$ cat src/rtl/stream_mux_pkg.sv
// Shared definitions for the stream_mux_n slice.
//   STREAM_MUX_MODE_SEL / STREAM_MUX_MODE_RR : values for the MODE parameter.
//   clog2_min1(n)                            : ceil(log2(n)), never below 1; sizes the select.
package stream_mux_pkg;

  localparam int unsigned STREAM_MUX_MODE_SEL = 0;
  localparam int unsigned STREAM_MUX_MODE_RR  = 1;

  function automatic int unsigned clog2_min1(input int unsigned n);
    int unsigned r;
    r = 0;
    while ((1 << r) < n) begin
      r++;
    end
    return (r < 1) ? 1 : r;
  endfunction

endpackage

$ cat src/rtl/stream_mux_n_rr_pick.sv
// rr_pick: combinational round-robin picker.
// Ports:
//   req     in  N   request vector
//   ptr     in  SW  search start index (always < N)
//   gnt_idx out SW  first requesting index at or after ptr, wrapping N-1 -> 0;
//                   equals ptr when nothing requests
//   any     out 1   at least one request present
module rr_pick
  import stream_mux_pkg::*;
#(
  parameter int unsigned N  = 4,
  localparam int unsigned SW = clog2_min1(N)
) (
  input  logic [N-1:0]  req,
  input  logic [SW-1:0] ptr,
  output logic [SW-1:0] gnt_idx,
  output logic          any
);

  // Walk offsets from farthest to nearest so the nearest request overwrites last.
  always_comb begin
    int idx;
    idx     = 0;
    gnt_idx = ptr;
    any     = 1'b0;
    for (int k = int'(N) - 1; k >= 0; k--) begin
      idx = int'(ptr) + k;
      if (idx >= int'(N)) begin
        idx = idx - int'(N);
      end
      if (req[idx]) begin
        gnt_idx = SW'(idx);
        any     = 1'b1;
      end
    end
  end

endmodule

$ cat src/rtl/stream_mux_n.sv
// stream_mux_n: N-to-1 valid/ready stream multiplexer with a registered output stage.
// Channel choice is either the sel input (MODE 0) or round-robin over valid inputs (MODE 1).
// Optional feature macro: STREAM_MUX_SEL_CHECK_EN -- registers sel_err for an out-of-range
// (or, in simulation, X/Z) sel in MODE 0; without it sel_err is tied low.
// Ports:
//   clk, rst   clock; synchronous active-high reset
//   in_data    N*W  channel i at [i*W +: W]
//   in_valid   N    per-channel valid
//   in_ready   N    per-channel ready, combinational, at most one bit set
//   sel        SW   channel select (MODE 0 only)
//   out_data   W    registered output word
//   out_valid  1    registered output valid
//   out_ready  1    consumer ready
//   sel_err    1    registered out-of-range select flag
module stream_mux_n
  import stream_mux_pkg::*;
#(
  parameter int unsigned N    = 4,
  parameter int unsigned W    = 8,
  parameter int unsigned MODE = STREAM_MUX_MODE_SEL,
  localparam int unsigned SW  = clog2_min1(N)
) (
  input  logic           clk,
  input  logic           rst,
  input  logic [N*W-1:0] in_data,
  input  logic [N-1:0]   in_valid,
  output logic [N-1:0]   in_ready,
  input  logic [SW-1:0]  sel,
  output logic [W-1:0]   out_data,
  output logic           out_valid,
  input  logic           out_ready,
  output logic           sel_err
);

  localparam logic [SW:0] NLim = (SW + 1)'(N);

  logic [W-1:0]  out_data_q, out_data_d;
  logic          out_valid_q, out_valid_d;
  logic [SW-1:0] ptr_q, ptr_d;

  logic          load;
  logic [SW-1:0] cand;
  logic          cand_ok;
  logic          cand_valid;
  logic [W-1:0]  cand_data;
  logic          ready_en;
  logic          grant;
  logic          sel_in_range;
  logic          sel_ok;
  logic [SW-1:0] rr_idx;

  assign load = !out_valid_q || out_ready;

  // Range check only exists when N leaves unused codes in sel.
  if (N == (1 << SW)) begin : g_sel_full
    assign sel_in_range = 1'b1;
  end else begin : g_sel_part
    assign sel_in_range = ({1'b0, sel} < NLim);
  end

`ifdef STREAM_MUX_SEL_CHECK_EN
  logic sel_x;
  logic sel_err_q, sel_err_d;

`ifndef SYNTHESIS
  assign sel_x = $isunknown(sel);
`else
  assign sel_x = 1'b0;
`endif

  assign sel_ok    = sel_in_range && !sel_x;
  assign sel_err_d = (MODE == STREAM_MUX_MODE_SEL) && load && !sel_ok;

  always_ff @(posedge clk) begin
    if (rst) begin
      sel_err_q <= 1'b0;
    end else begin
      sel_err_q <= sel_err_d;
    end
  end

  assign sel_err = sel_err_q;
`else
  assign sel_ok  = sel_in_range;
  assign sel_err = 1'b0;
`endif

  if (MODE == STREAM_MUX_MODE_RR) begin : g_rr
    logic unused_rr;
    logic rr_any;

    rr_pick #(
      .N(N)
    ) u_rr_pick (
      .req     (in_valid),
      .ptr     (ptr_q),
      .gnt_idx (rr_idx),
      .any     (rr_any)
    );

    // With nothing valid the picker parks on ptr, so in_ready still offers that channel.
    assign cand      = rr_idx;
    assign cand_ok   = 1'b1;
    assign unused_rr = ^{sel, sel_ok, rr_any};
  end else begin : g_sel
    logic unused_ptr;
    assign rr_idx     = '0;
    assign cand       = sel;
    assign cand_ok    = sel_ok;
    assign unused_ptr = ^{ptr_q, rr_idx};
  end

  // Decode by comparison so an out-of-range cand never indexes past the vectors.
  always_comb begin
    cand_valid = 1'b0;
    cand_data  = '0;
    for (int i = 0; i < int'(N); i++) begin
      if (cand == SW'(i)) begin
        cand_valid = in_valid[i];
        cand_data  = in_data[i*W +: W];
      end
    end
  end

  assign ready_en = load && cand_ok && !rst;
  assign grant    = ready_en && cand_valid;

  always_comb begin
    in_ready = '0;
    for (int i = 0; i < int'(N); i++) begin
      in_ready[i] = ready_en && (cand == SW'(i));
    end
  end

  always_comb begin
    out_data_d  = out_data_q;
    out_valid_d = out_valid_q && !out_ready;
    ptr_d       = ptr_q;
    if (grant) begin
      out_data_d  = cand_data;
      out_valid_d = 1'b1;
      if (MODE == STREAM_MUX_MODE_RR) begin
        ptr_d = (cand == SW'(N - 1)) ? '0 : cand + SW'(1);
      end
    end
  end

  always_ff @(posedge clk) begin
    if (rst) begin
      out_data_q  <= '0;
      out_valid_q <= 1'b0;
      ptr_q       <= '0;
    end else begin
      out_data_q  <= out_data_d;
      out_valid_q <= out_valid_d;
      ptr_q       <= ptr_d;
    end
  end

  assign out_data  = out_data_q;
  assign out_valid = out_valid_q;

endmodule

$ cat config.mk
export PLATFORM = ihp-sg13g2
export DESIGN_NAME = stream_mux_n
export DESIGN_NICKNAME = d
export VERILOG_FILES = /design/src/rtl/stream_mux_pkg.sv /design/src/rtl/stream_mux_n_rr_pick.sv /design/src/rtl/stream_mux_n.sv
export SDC_FILE = /design/constraint.sdc
export NUM_CORES = 1
export LEC_CHECK = 0
export BUFFER_PORTS_ARGS = -buffer_cell sg13g2_buf_2
export CAP_MARGIN = 25
export CORE_AREA = 24 24 87 90
export DETAILED_ROUTE_END_ITERATION = 16
export DIE_AREA = 0 0 111 114
export GPL_TIMING_DRIVEN = 1
export PLACE_DENSITY = 0.71
export SKIP_CTS_REPAIR_TIMING = 1
export SLEW_MARGIN = 20
export SYNTH_ARGS = -nofsm -noshare
export SYNTH_HDL_FRONTEND = slang
export SYNTH_SLANG_ARGS = --single-unit
$ cat constraint.sdc
create_clock -name clk -period 1.94 [get_ports clk]
set_input_delay 0.097 -clock clk [delete_from_list [all_inputs] [get_ports clk]]
set_output_delay 0.097 -clock clk [all_outputs]
set_load 0.05 [all_outputs]
# ---- Yosys cells after proc, flatten, opt, wreduce, memory -nomap -nowiden
# Cells that the tools add are included.
dict set report op_classes {
  n_reduce_logical 12
  n_eq_ne 3
  muxes 9
}
# operator count
set op_table {}
lappend op_table {{8-bit two-way mux} 4}
lappend op_table {{1-bit logical AND} 7}
lappend op_table {{1-bit two-way mux} 5}
lappend op_table {{2-bit == test (second input constant)} 2}
lappend op_table {{1-bit zero test} 3}
lappend op_table {{2-bit by 1-bit == test with 1-bit output (second input constant)} 1}
lappend op_table {{2-bit zero test} 1}
lappend op_table {{1-bit logical OR} 1}
dict set report totals {
  out_inout_bits 14
  ff_bits 9
  inputBits 41
}

# ---- Longest topological paths before layout
# Gate-level depths: netlist of run 1.
dict set report depth {
  depth_word 7
  mapped_depth 6
  mapped_depth_nobuf 4
}

# ---- Least setup slack after synthesis of run 1
# No wires, ideal clock.
dict set report synth_timing {
  kind {reg-to-output}
  start {reg out_valid_q (netlist: out_valid)}
  end {out in_ready[0]}
  required_time_ns 1.843
  path_buffers 0
  stages_incl_launch_ff 3
  slack_ns 0.760
  arrival_ns 1.083
  cell_sequence {dfrbpq_1 > nor2b_1 > nor4_1}
}
dict set report synth_between {
  elab_chain_len 4
}
# item line
set synth_rtl {}
lappend synth_rtl {{from (decl)} stream_mux_n.sv:38} ;# logic out_valid_q, out_valid_d;
lappend synth_rtl {{from (signal assigned)} stream_mux_n.sv:155} ;# out_valid_q <= out_valid_d;
lappend synth_rtl {{1-bit zero test} stream_mux_n.sv:52} ;# assign load = !out_valid_q || out_ready;
lappend synth_rtl {{1-bit logical OR} stream_mux_n.sv:52}
lappend synth_rtl {{1-bit logical AND} stream_mux_n.sv:125} ;# assign ready_en = load && cand_ok && !rst;
lappend synth_rtl {{1-bit logical AND} stream_mux_n.sv:131} ;# in_ready[i] = ready_en && (cand == SW'(i));
lappend synth_rtl {{to (decl)} stream_mux_n.sv:27} ;# output logic [N-1:0] in_ready,
# Every way passes these cells.

# ---- Worst setup path in the final report of run 1
dict set report layout_timing {
  start {in sel[0]}
  end {reg out_data_q[6] (netlist: out_data[6])}
}
dict set report layout_between {
  elab_chain_len 6
  elab_cells_between_ends 13
}
# item line
set layout_rtl {}
lappend layout_rtl {{from (decl)} stream_mux_n.sv:28} ;# input logic [SW-1:0] sel,
lappend layout_rtl {{2-bit zero test} stream_mux_n.sv:118} ;# if (cand == SW'(i)) begin
lappend layout_rtl {{1-bit two-way mux (4 in series)} stream_mux_n.sv:118}
lappend layout_rtl {{1-bit logical AND} stream_mux_n.sv:126} ;# assign grant = ready_en && cand_valid;
lappend layout_rtl {{to (signal assigned)} stream_mux_n.sv:154} ;# out_data_q <= out_data_d;
lappend layout_rtl {{to (decl)} stream_mux_n.sv:37} ;# logic [W-1:0] out_data_q, out_data_d;
# Several ways; a longest one is shown, not always the timed one.
# A chain may end at the register's enable or synchronous reset.

==> results by group, run 1 <==
STA
  • Tmin final: between 1000 and 1500 ps
  • Worst-Margin Slew: 251 ps
  • Final Hold Vio Count: 0
  • Sum Neg Setup Slack: 0 ps
  • Tcrit/Tclk final: 52.7%
  • Final setup viols: 0
  • Final Skew: 0.586 ps
  • Max_slew headroom: 90.0%
  • Slew Viols, Final: 0
  • RSZ-0062 raised after global routing: no
  • Max Freq: around 0.98 GHz
  • Max-fanout violation count: 0

Clock network
  • Longest Clk Path Bufs: 2
  • Worst-skew pair later-pin latency: 160 ps
  • Clock sink total: 9
  • CTS tree: built
  • CTS H-tree depth: 1
  • Clock slew at reported path FFs: approximately 50 ps
  • Clock root cell: buf_2
  • CTS buffer count: 3

Flow run
  • Max-cap violations: 0

Worst setup path
  • CP required: 1970 ps
  • Crit path DAT: 1050 ps
  • CP Class: input port to flop
  • R2R Path End: out_data[6]
  • CP endpoint kind: flop
  • CP Max Fanout: 8
  • Worst reg2reg path depth: 6
  • RR Startpoint: out_valid
  • CP Launch Type: input port
  • Reg2reg setup slack: 970 ps

Min path
  • WHS Endpoint: out_valid
  • Hold depth: 2
  • Min-Delay Path Class: input port to flop
  • Hold Crit Start: rst

Routing
  • Metal3 wire len: 1240 µm
  • Remaining DRCs: 0
  • WL Metal2: about 2500 µm
  • Drt pass-1 iters: 4
  • Routed WL per cell: between 30 and 40 µm
  • Post-DRT Antenna Nets: 0
  • Routed WL: 3790 µm
  • Vias per cell: between 5 and 6
  • Initial DRC Count: 65
  • Vias: 661
  • WL Metal4: 63 µm

Die
  • Std-Cell Rows: 16
  • Die Height: around 110 µm
  • Core area: 3800 µm²
  • Tap Cells: 0
  • Die width: 111 µm
  • Starting Density: 31.8%
  • DIE AREA: 12,700 µm²
  • I/O pin cnt: 55

Yosys
  • Netlist cell types: 16
  • Avg Cell Area, Syn: 19.5 µm²
  • Sequential element share of the synthesized area: 36.5%
  • Compound-Gate Fraction of Synth Area: 6.01%
  • Combinational family with the most area after synthesis: multiplexers
  • Multiplexer area fraction after synthesis: between 20% and 30%
  • Warnings from Yosys: 1
  • Yosys reg bits: 9
  • Synth Cell Area: 1210 µm²
  • Post-Synthesis Cells: between 60 and 70
  • Xor and xnor area share after synthesis: 0%
  • Area share of and/or/nand/nor cells after synthesis: a little under a fifth

Pwr
  • VDD IR max: 760 µV
  • PwrDens: 272 nW/µm²
  • Leakage power: 0.137 µW

Global route
  • Vias in the first global route: 703
  • Largest net degree at the start of global routing: 9
  • Initial antenna violation count: 0
  • Global Route Usage Sum: about 4.3%
  • Global-route wire length before repair: 5490 µm
  • GRT overflow: 0

Status
  • Status: complete, no violations

Placed design
  • Dpl hpwl: 3460 µm
  • IO Port Bufs: 53
  • Area of placed instances: between 1500 and 2000 µm²
  • Placer Congestion: 0.513

Layout
  • Layout cell share with drive strength beyond 1: 44.4%
  • Fin nets: 168
  • N_diodes: 0
  • Layout overhead on the synthesized area: 41.9%
  • Cell area after layout: 1710 µm²
-- sequential cells by signal, summed over array words and instances (netlist names) --
| signal | count |
|---|---|
| out_data | 8 |
| out_valid | 1 |
-- layout make-up --
class,instances,area [µm²]
inverters,3,16.3
multi-input cells,42,635
repair buffers,58,517
tie cells,10,72.6
clock inverters,1,5.44
clock buffers,3,27.2
fillers,248,2090
flip-flops and latches,9,441
-- where the power goes --
part	total [µW]	internal (µW)	switching, µW
Clock	72.4	32.2	40.0
Sequential	269	265	4.22
Combinational	126	62.1	63.5
Total	467	359	108
-- cell families after synthesis --
family | after synthesis
AND/OR/NAND/NOR | 25
multiplexers | 9
flip-flops | 9
buffers and inverters | 9
AO/OA/AOI/OAI | 8
other | 2
-- how the worst max path moves through the flow --
stage / start / to / slack [ps] / cells after the start
detailed placement: sel[0] / out_data[6] / 750 / 7
global placement: sel[0] / out_data[3] / 820 / 7
floorplan: out_valid / in_ready[0] / 760 / 2
CTS: sel[0] / out_data[6] / 920 / 7
finish: sel[0] / out_data[6] / 920 / 7
global route: sel[0] / out_data[6] / 830 / 7
-- routing by layer --
layer   GRT usage (%)  vias to the layer above  share of wire [%]
Metal3           5.06                       14                 33
Metal4              0                        0                1.7
Metal1              -                      354                  -
Metal5              0                        -                  0
Metal2           13.3                      293                 66
-- synth_stat cells --
library cell	number	area, µm²
dfrbpq_1	9	441
mux4_1	9	343
nand2b_1	9	81.6
a21oi_1	8	72.6
nand2_1	8	58.1
nor4_1	4	43.5
inv_1	3	16.3
buf_1	2	14.5
buf_2	2	18.1
nor2_1	2	14.5
and3_1	1	12.7
buf_16	1	45.4
buf_8	1	23.6
nor2b_1	1	9.07
tiehi	1	7.26
tielo	1	7.26
-- layout by cell type (no fill, tap or decap), drive strengths merged --
cell type  instances
inv                4
nor2b              1
a21oi              8
nand2b             9
tiehi              9
nand2              8
nor2               2
and3               1
mux4               9
tielo              1
dfrbpq             9
nor4               4
buf               61
-- worst max-delay path: stages --
cell and delay [ps]:
buf_2 100, mux4_1 240, and3_1 180, buf_1 130
buf_1 160, nand2_1 70, a21oi_1 80
-- per-stage QoR --
step / hold WS (ps) / setup WS, ps / cells / total power, µW / util, %
2_1_floorplan: 271 / 760 / 70 / 360 / -
3_3_place_gp: 264 / 825 / 122 / 396 / 44.2
3_5_place_dp: 266 / 755 / 122 / 399 / 44.2
4_1_cts: 92.9 / 920 / 126 / 471 / 45.1
5_1_grt: 94.7 / 825 / 126 / 489 / 45.1
6_report: 98.5 / 917 / 126 / 467 / 45.1
No activity file was read; power rests on OpenSTA's default activity.
==> run 2, diff against run 1 <==
clock period = 1.1 ns   (was 1.94 ns; I/O delays follow)
==> results by group, run 2 (synthesis gave the netlist of run 1 again) <==
Status
  • Status: complete, no violations (unchanged)

Die
  • Die width: 111 µm (unchanged)
  • Die Height: 114 µm (unchanged)
  • I/O pin cnt: 55 (unchanged)
  • Std-Cell Rows: 16 (unchanged)
  • DIE AREA: 12,700 µm² (unchanged)
  • Tap Cells: 0 (unchanged)
  • Starting Density: 31.8% (unchanged)
  • Core area: 3800 µm² (unchanged)

Global route
  • Global Route Usage Sum: 4.17% (was 4.31%)
  • Global-route wire length before repair: 5340 µm (was 5490 µm)
  • Largest net degree at the start of global routing: 9 (unchanged)
  • GRT overflow: 0 (unchanged)
  • Initial antenna violation count: 0 (unchanged)
  • Vias in the first global route: 685 (was 703)

Worst setup path
  • Cell family with most CP delay: simple AND/OR/NAND/NOR gates (was buffers and inverters)
  • CP Class: flop to primary output (was input port to flop)
  • Worst reg2reg path depth: 5 (was 6)
  • Worst Path Buf+Inv: 1 (was 3)
  • Reg2reg setup slack: 290 ps (was 970 ps)
  • Slowest CP cell: dfrbpq_1 (was mux4_1)
  • RR Startpoint: out_valid (unchanged)
  • CP Launch Type: flop (was input port)
  • Crit path DAT: 810 ps (was 1050 ps)
  • CP Cell Sequence: nor2b_1, nor4_1, buf_2 (was buf_2, mux4_1, and3_1, buf_1, buf_1, nand2_1, a21oi_1)
  • CP endpoint kind: primary output (was flop)
  • CP required: 1040 ps (was 1970 ps)
  • CP Max Fanout: 5 (was 8)
  • R2R Path End: out_data[6] (unchanged)
  • Slowest stage delay, CP: 200 ps (was 240 ps)

Min path
  • WHS Endpoint: out_valid (unchanged)
  • Hold depth: 2 (unchanged)
  • Hold Crit Start: rst (unchanged)
  • Min-Delay Path Class: input port to flop (unchanged)

Routing
  • Vias: 661 (unchanged)
  • Routed WL per cell: 30.2 µm (was 30.1 µm)
  • Remaining DRCs: 0 (unchanged)
  • Routed WL: 3810 µm (was 3790 µm)
  • Vias per cell: 5.25 (unchanged)
  • Drt pass-1 iters: 6 (was 4)
  • Post-DRT Antenna Nets: 0 (unchanged)
  • Initial DRC Count: 44 (was 65)

Clock network
  • Clock sink total: 9 (unchanged)
  • Clock root cell: buf_2 (unchanged)
  • CTS H-tree depth: 1 (unchanged)
  • Clock slew at reported path FFs: 50 ps (about the same)
  • Longest Clk Path Bufs: 2 (unchanged)
  • CTS tree: built (unchanged)
  • CTS buffer count: 3 (unchanged)
  • Worst-skew pair later-pin latency: 160 ps (about the same)

STA
  • RSZ-0062 raised after global routing: no (unchanged)
  • Final Skew: 5.01 ps (was 0.586 ps)
  • Max-fanout violation count: 0 (unchanged)
  • Final setup viols: 0 (unchanged)
  • Slew Viols, Final: 0 (unchanged)
  • Max Freq: about 1.2 GHz
  • Final Hold Vio Count: 0 (unchanged)
  • Tmin final: ~860 ps
  • Max_slew headroom: 88.9% (was 90.0%)
  • Worst-Margin Slew: 277 ps (was 251 ps)
  • Final hold slack: 62.3 ps (was 98.5 ps)
  • Tcrit/Tclk final: about 80%

Layout
  • Layout overhead on the synthesized area: 42.5% (was 41.9%)
  • Layout cell share with drive strength beyond 1: 45.2% (was 44.4%)
  • N_diodes: 0 (unchanged)
  • Number of flip-flops in the largest register: 8 (unchanged)
  • Fin util: 45.3% (was 45.1%)
  • Most common cell after layout, fill and taps aside: buf_2 (unchanged)
  • Fin nets: 168 (unchanged)
  • Fillcell total: 248 (unchanged)
  • Most frequent cells in the layout: buf_2, mux4_1, nand2b_1, dfrbpq_1, tiehi (unchanged)

Placed design
  • Dpl hpwl: 3440 µm (was 3460 µm)
  • IO Port Bufs: 53 (unchanged)
  • Placer Congestion: 0.506 (was 0.513)

Pwr
  • PwrDens: 479 nW/µm² (was 272 nW/µm²)
  • Total power: 825 µW (was 467 µW)
  • VDD IR max: 758 µV (was 760 µV)
  • Leakage power: 0.137 µW (about the same)

Flow run
  • Max-cap violations: 0 (unchanged)
run 2: cell types whose count changed in the layout (fill, tap and decap cells not counted):
cell | before | now
buf_1 | 5 | 4
buf_4 | 0 | 1
run 2: cell type report:
class	instances	area, µm²	share of cell area [%]
clock buffers	3	27.2	1.58
repair buffers	58	524	30.5
tie cells	10	72.6	4.21
flip-flops and latches	9	441	25.6
inverters	3	16.3	0.948
clock inverters	1	5.44	0.316
multi-input cells	42	635	36.9
run 2: worst max path at each step:
stage                   start     endpoint  depth (start not counted)
finish              out_valid  in_ready[0]                          3
global route        out_valid  in_ready[0]                          3
CTS                 out_valid  in_ready[0]                          3
detailed placement     sel[0]  out_data[2]                          5
global placement       sel[0]  out_data[2]                          5
floorplan           out_valid  in_ready[0]                          2
run 2: routing by layer:
metal   up-vias  track usage, %  wire length, µm  share of wire (%)
Metal5        -               0                0                  0
Metal4        0               0               27               0.71
Metal1      355               -                -                  -
Metal3        8            4.58             1150                 30
Metal2      298            13.4             2640                 69
run 2: metrics by stage:
stage | cells | TNS [ps] | setup slack (ps) | cell area, µm²
6_report | 126 | 0 | 238 | 1720
5_1_grt | 126 | 0 | 183 | 1720
4_1_cts | 126 | 0 | 239 | 1720
3_5_place_dp | 122 | 0 | 150 | 1690
3_3_place_gp | 122 | 0 | 167 | 1690
2_1_floorplan | 70 | -153 | -38.2 | 1270
run 2: power by group:
group	switching, µW	internal (µW)
clock network	69.9	56.9
registers	6.63	467
logic	113	112
==> run 3, diff against run 2 <==
clock period = 0.8 ns   (was 1.1 ns; I/O delays follow)
==> results by group, run 3 (synthesis gave the netlist of run 1 again) <==
STA
  • Max_slew headroom: 91.7% (was 88.9%)
  • Max Freq: ~1.2 GHz
  • Tcrit/Tclk final: 104%
  • Tmin final: 830 ps
  • Sum Neg Setup Slack: -30.4 ps (was 0 ps)
  • Final setup viols: 1 (was 0)
  • Final Hold Vio Count: 0 (unchanged)
  • RSZ-0062 raised after global routing: yes (was no)
  • Worst-Margin Slew: 209 ps (was 277 ps)
  • Final Skew: 0.988 ps (was 5.01 ps)
  • Max-fanout violation count: 0 (unchanged)
  • Slew Viols, Final: 0 (unchanged)
  • Worst setup margin: -30.4 ps (was 238 ps)

Worst setup path
  • Worst reg2reg path depth: 5 (unchanged)
  • CP required: 760 ps (was 1040 ps)
  • CP endpoint kind: primary output (unchanged)
  • Reg2reg setup slack: 20 ps (was 290 ps)
  • RR Startpoint: out_valid (unchanged)
  • CP Launch Type: flop (unchanged)
  • Crit path DAT: 790 ps (was 810 ps)
  • CP Max Fanout: 5 (unchanged)
  • CP Class: flop to primary output (unchanged)
  • R2R Path End: out_data[5] (was out_data[6])

Pwr
  • Leakage power: 0.128 µW (was 0.137 µW)
  • VDD IR max: 2610 µV (was 758 µV)
  • PwrDens: 605 nW/µm² (was 479 nW/µm²)

Placed design
  • IO Port Bufs: 53 (unchanged)
  • Placed cells: 126 (was 122)
  • Pre-CTS setup slack: -126 ps (was 150 ps)
  • Dpl hpwl: 3460 µm (was 3440 µm)
  • Placer Congestion: 0.526 (was 0.506)

Layout
  • Fillcell total: 231 (was 248)
  • Most frequent cells in the layout: buf_2, mux4_1, nand2b_1, tiehi, dfrbpq_1 (was buf_2, mux4_1, nand2b_1, dfrbpq_1, tiehi)
  • Fin nets: 173 (was 168)
  • Layout overhead on the synthesized area: 62.9% (was 42.5%)
  • Register area: 443 µm² (was 441 µm²)
  • Combined area of the multi-input logic cells: 729 µm² (was 635 µm²)
  • Number of flip-flops in the largest register: 8 (unchanged)
  • Final Non-Filler Cells: 131 (was 126)
  • N_diodes: 0 (unchanged)
  • Most common cell after layout, fill and taps aside: buf_2 (unchanged)
  • Layout cell share with drive strength beyond 1: 59.5% (was 45.2%)
  • Fin util: 51.8% (was 45.3%)

Min path
  • Hold depth: 4 (was 2)
  • Hold Crit Start: sel[1] (was rst)
  • Min-Delay Path Class: input port to flop (unchanged)
  • WHS Endpoint: out_valid (unchanged)

Die
  • DIE AREA: 12,700 µm² (unchanged)
  • Die Height: 114 µm (unchanged)
  • Std-Cell Rows: 16 (unchanged)
  • Die width: 111 µm (unchanged)
  • Tap Cells: 0 (unchanged)
  • I/O pin cnt: 55 (unchanged)
  • Core area: 3800 µm² (unchanged)
  • Starting Density: 31.8% (unchanged)

Routing
  • Vias: 629 (was 661)
  • Post-DRT Antenna Nets: 0 (unchanged)
  • Vias per cell: 4.80 (was 5.25)
  • Routed WL: 3830 µm (was 3810 µm)
  • Initial DRC Count: 32 (was 44)
  • Drt pass-1 iters: 4 (was 6)
  • Remaining DRCs: 0 (unchanged)
  • Routed WL per cell: 29.2 µm (was 30.2 µm)

Clock network
  • CTS buffer count: 3 (unchanged)
  • Clock slew at reported path FFs: 50 ps (about the same)
  • Worst-skew pair later-pin latency: 150 ps (was 160 ps)
  • Clock root cell: buf_2 (unchanged)
  • Longest Clk Path Bufs: 2 (unchanged)
  • CTS tree: built (unchanged)
  • Clock sink total: 9 (unchanged)
  • CTS H-tree depth: 1 (unchanged)

Global route
  • GRT overflow: 0 (unchanged)
  • Global Route Usage Sum: 4.22% (was 4.17%)
  • Largest net degree at the start of global routing: 9 (unchanged)
  • Initial antenna violation count: 0 (unchanged)
  • Vias in the first global route: 734 (was 685)
  • Global-route wire length before repair: 5480 µm (was 5340 µm)

Status
  • Status: finished, violations left (was complete, no violations)
  • Failing checks: setup timing

Flow run
  • Max-cap violations: 0 (unchanged)
==> run 3: cell types whose count changed in the layout (fill, tap and decap cells not counted), sizes merged <==
cell	previous run	this run
buf	61	66
==> run 3: cell type report <==
class / instances / share of cell area (%)
sequential: 9 / 22.5
inverter: 3 / 0.829
clock inverter: 1 / 0.276
multi-input combinational: 42 / 37.1
clock buffer: 3 / 1.38
timing repair buffer: 63 / 34.3
tie: 10 / 3.69
==> run 3: how the worst max path moves through the flow <==
stage / from / to / slack [ps] / depth (start not counted)
floorplan: out_valid / out_data[4] / -20 / 6
global placement: sel[0] / in_ready[1] / -110 / 6
detailed placement: sel[0] / in_ready[1] / -130 / 6
CTS: sel[0] / in_ready[1] / -130 / 6
global route: out_valid / in_ready[2] / -90 / 3
finish: out_valid / in_ready[2] / -30 / 3
==> run 3: power breakdown <==
part | switching (µW) | internal (µW) | total (µW)
Sequential | 9.85 | 643 | 653
Clock | 94.6 | 78.2 | 173
Combinational | 173 | 192 | 366
==> run 3: layer usage <==
| metal | track usage [%] | vias to the layer above | wire length [µm] |
|---|---|---|---|
| Metal5 | 0 | - | 0 |
| Metal4 | 0 | 0 | 33 |
| Metal3 | 6.14 | 6 | 1550 |
| Metal2 | 11.5 | 258 | 2250 |
| Metal1 | - | 365 | - |
==> run 3: worst max-delay path, cell delays in order, from the launching register on <==
cell      delay [ps]
dfrbpq_2         200
nor2b_2          110
nor4_2           190
buf_8            140
==> run 3: metrics by stage <==
step	instance area (µm²)	total power [µW]	hold slack, ps
after detailed placement	1780	986	297
after CTS	1810	1160	189
after global placement	1780	979	287
after floorplan	1310	879	153
final	1970	1190	187
after global routing	1970	1250	207
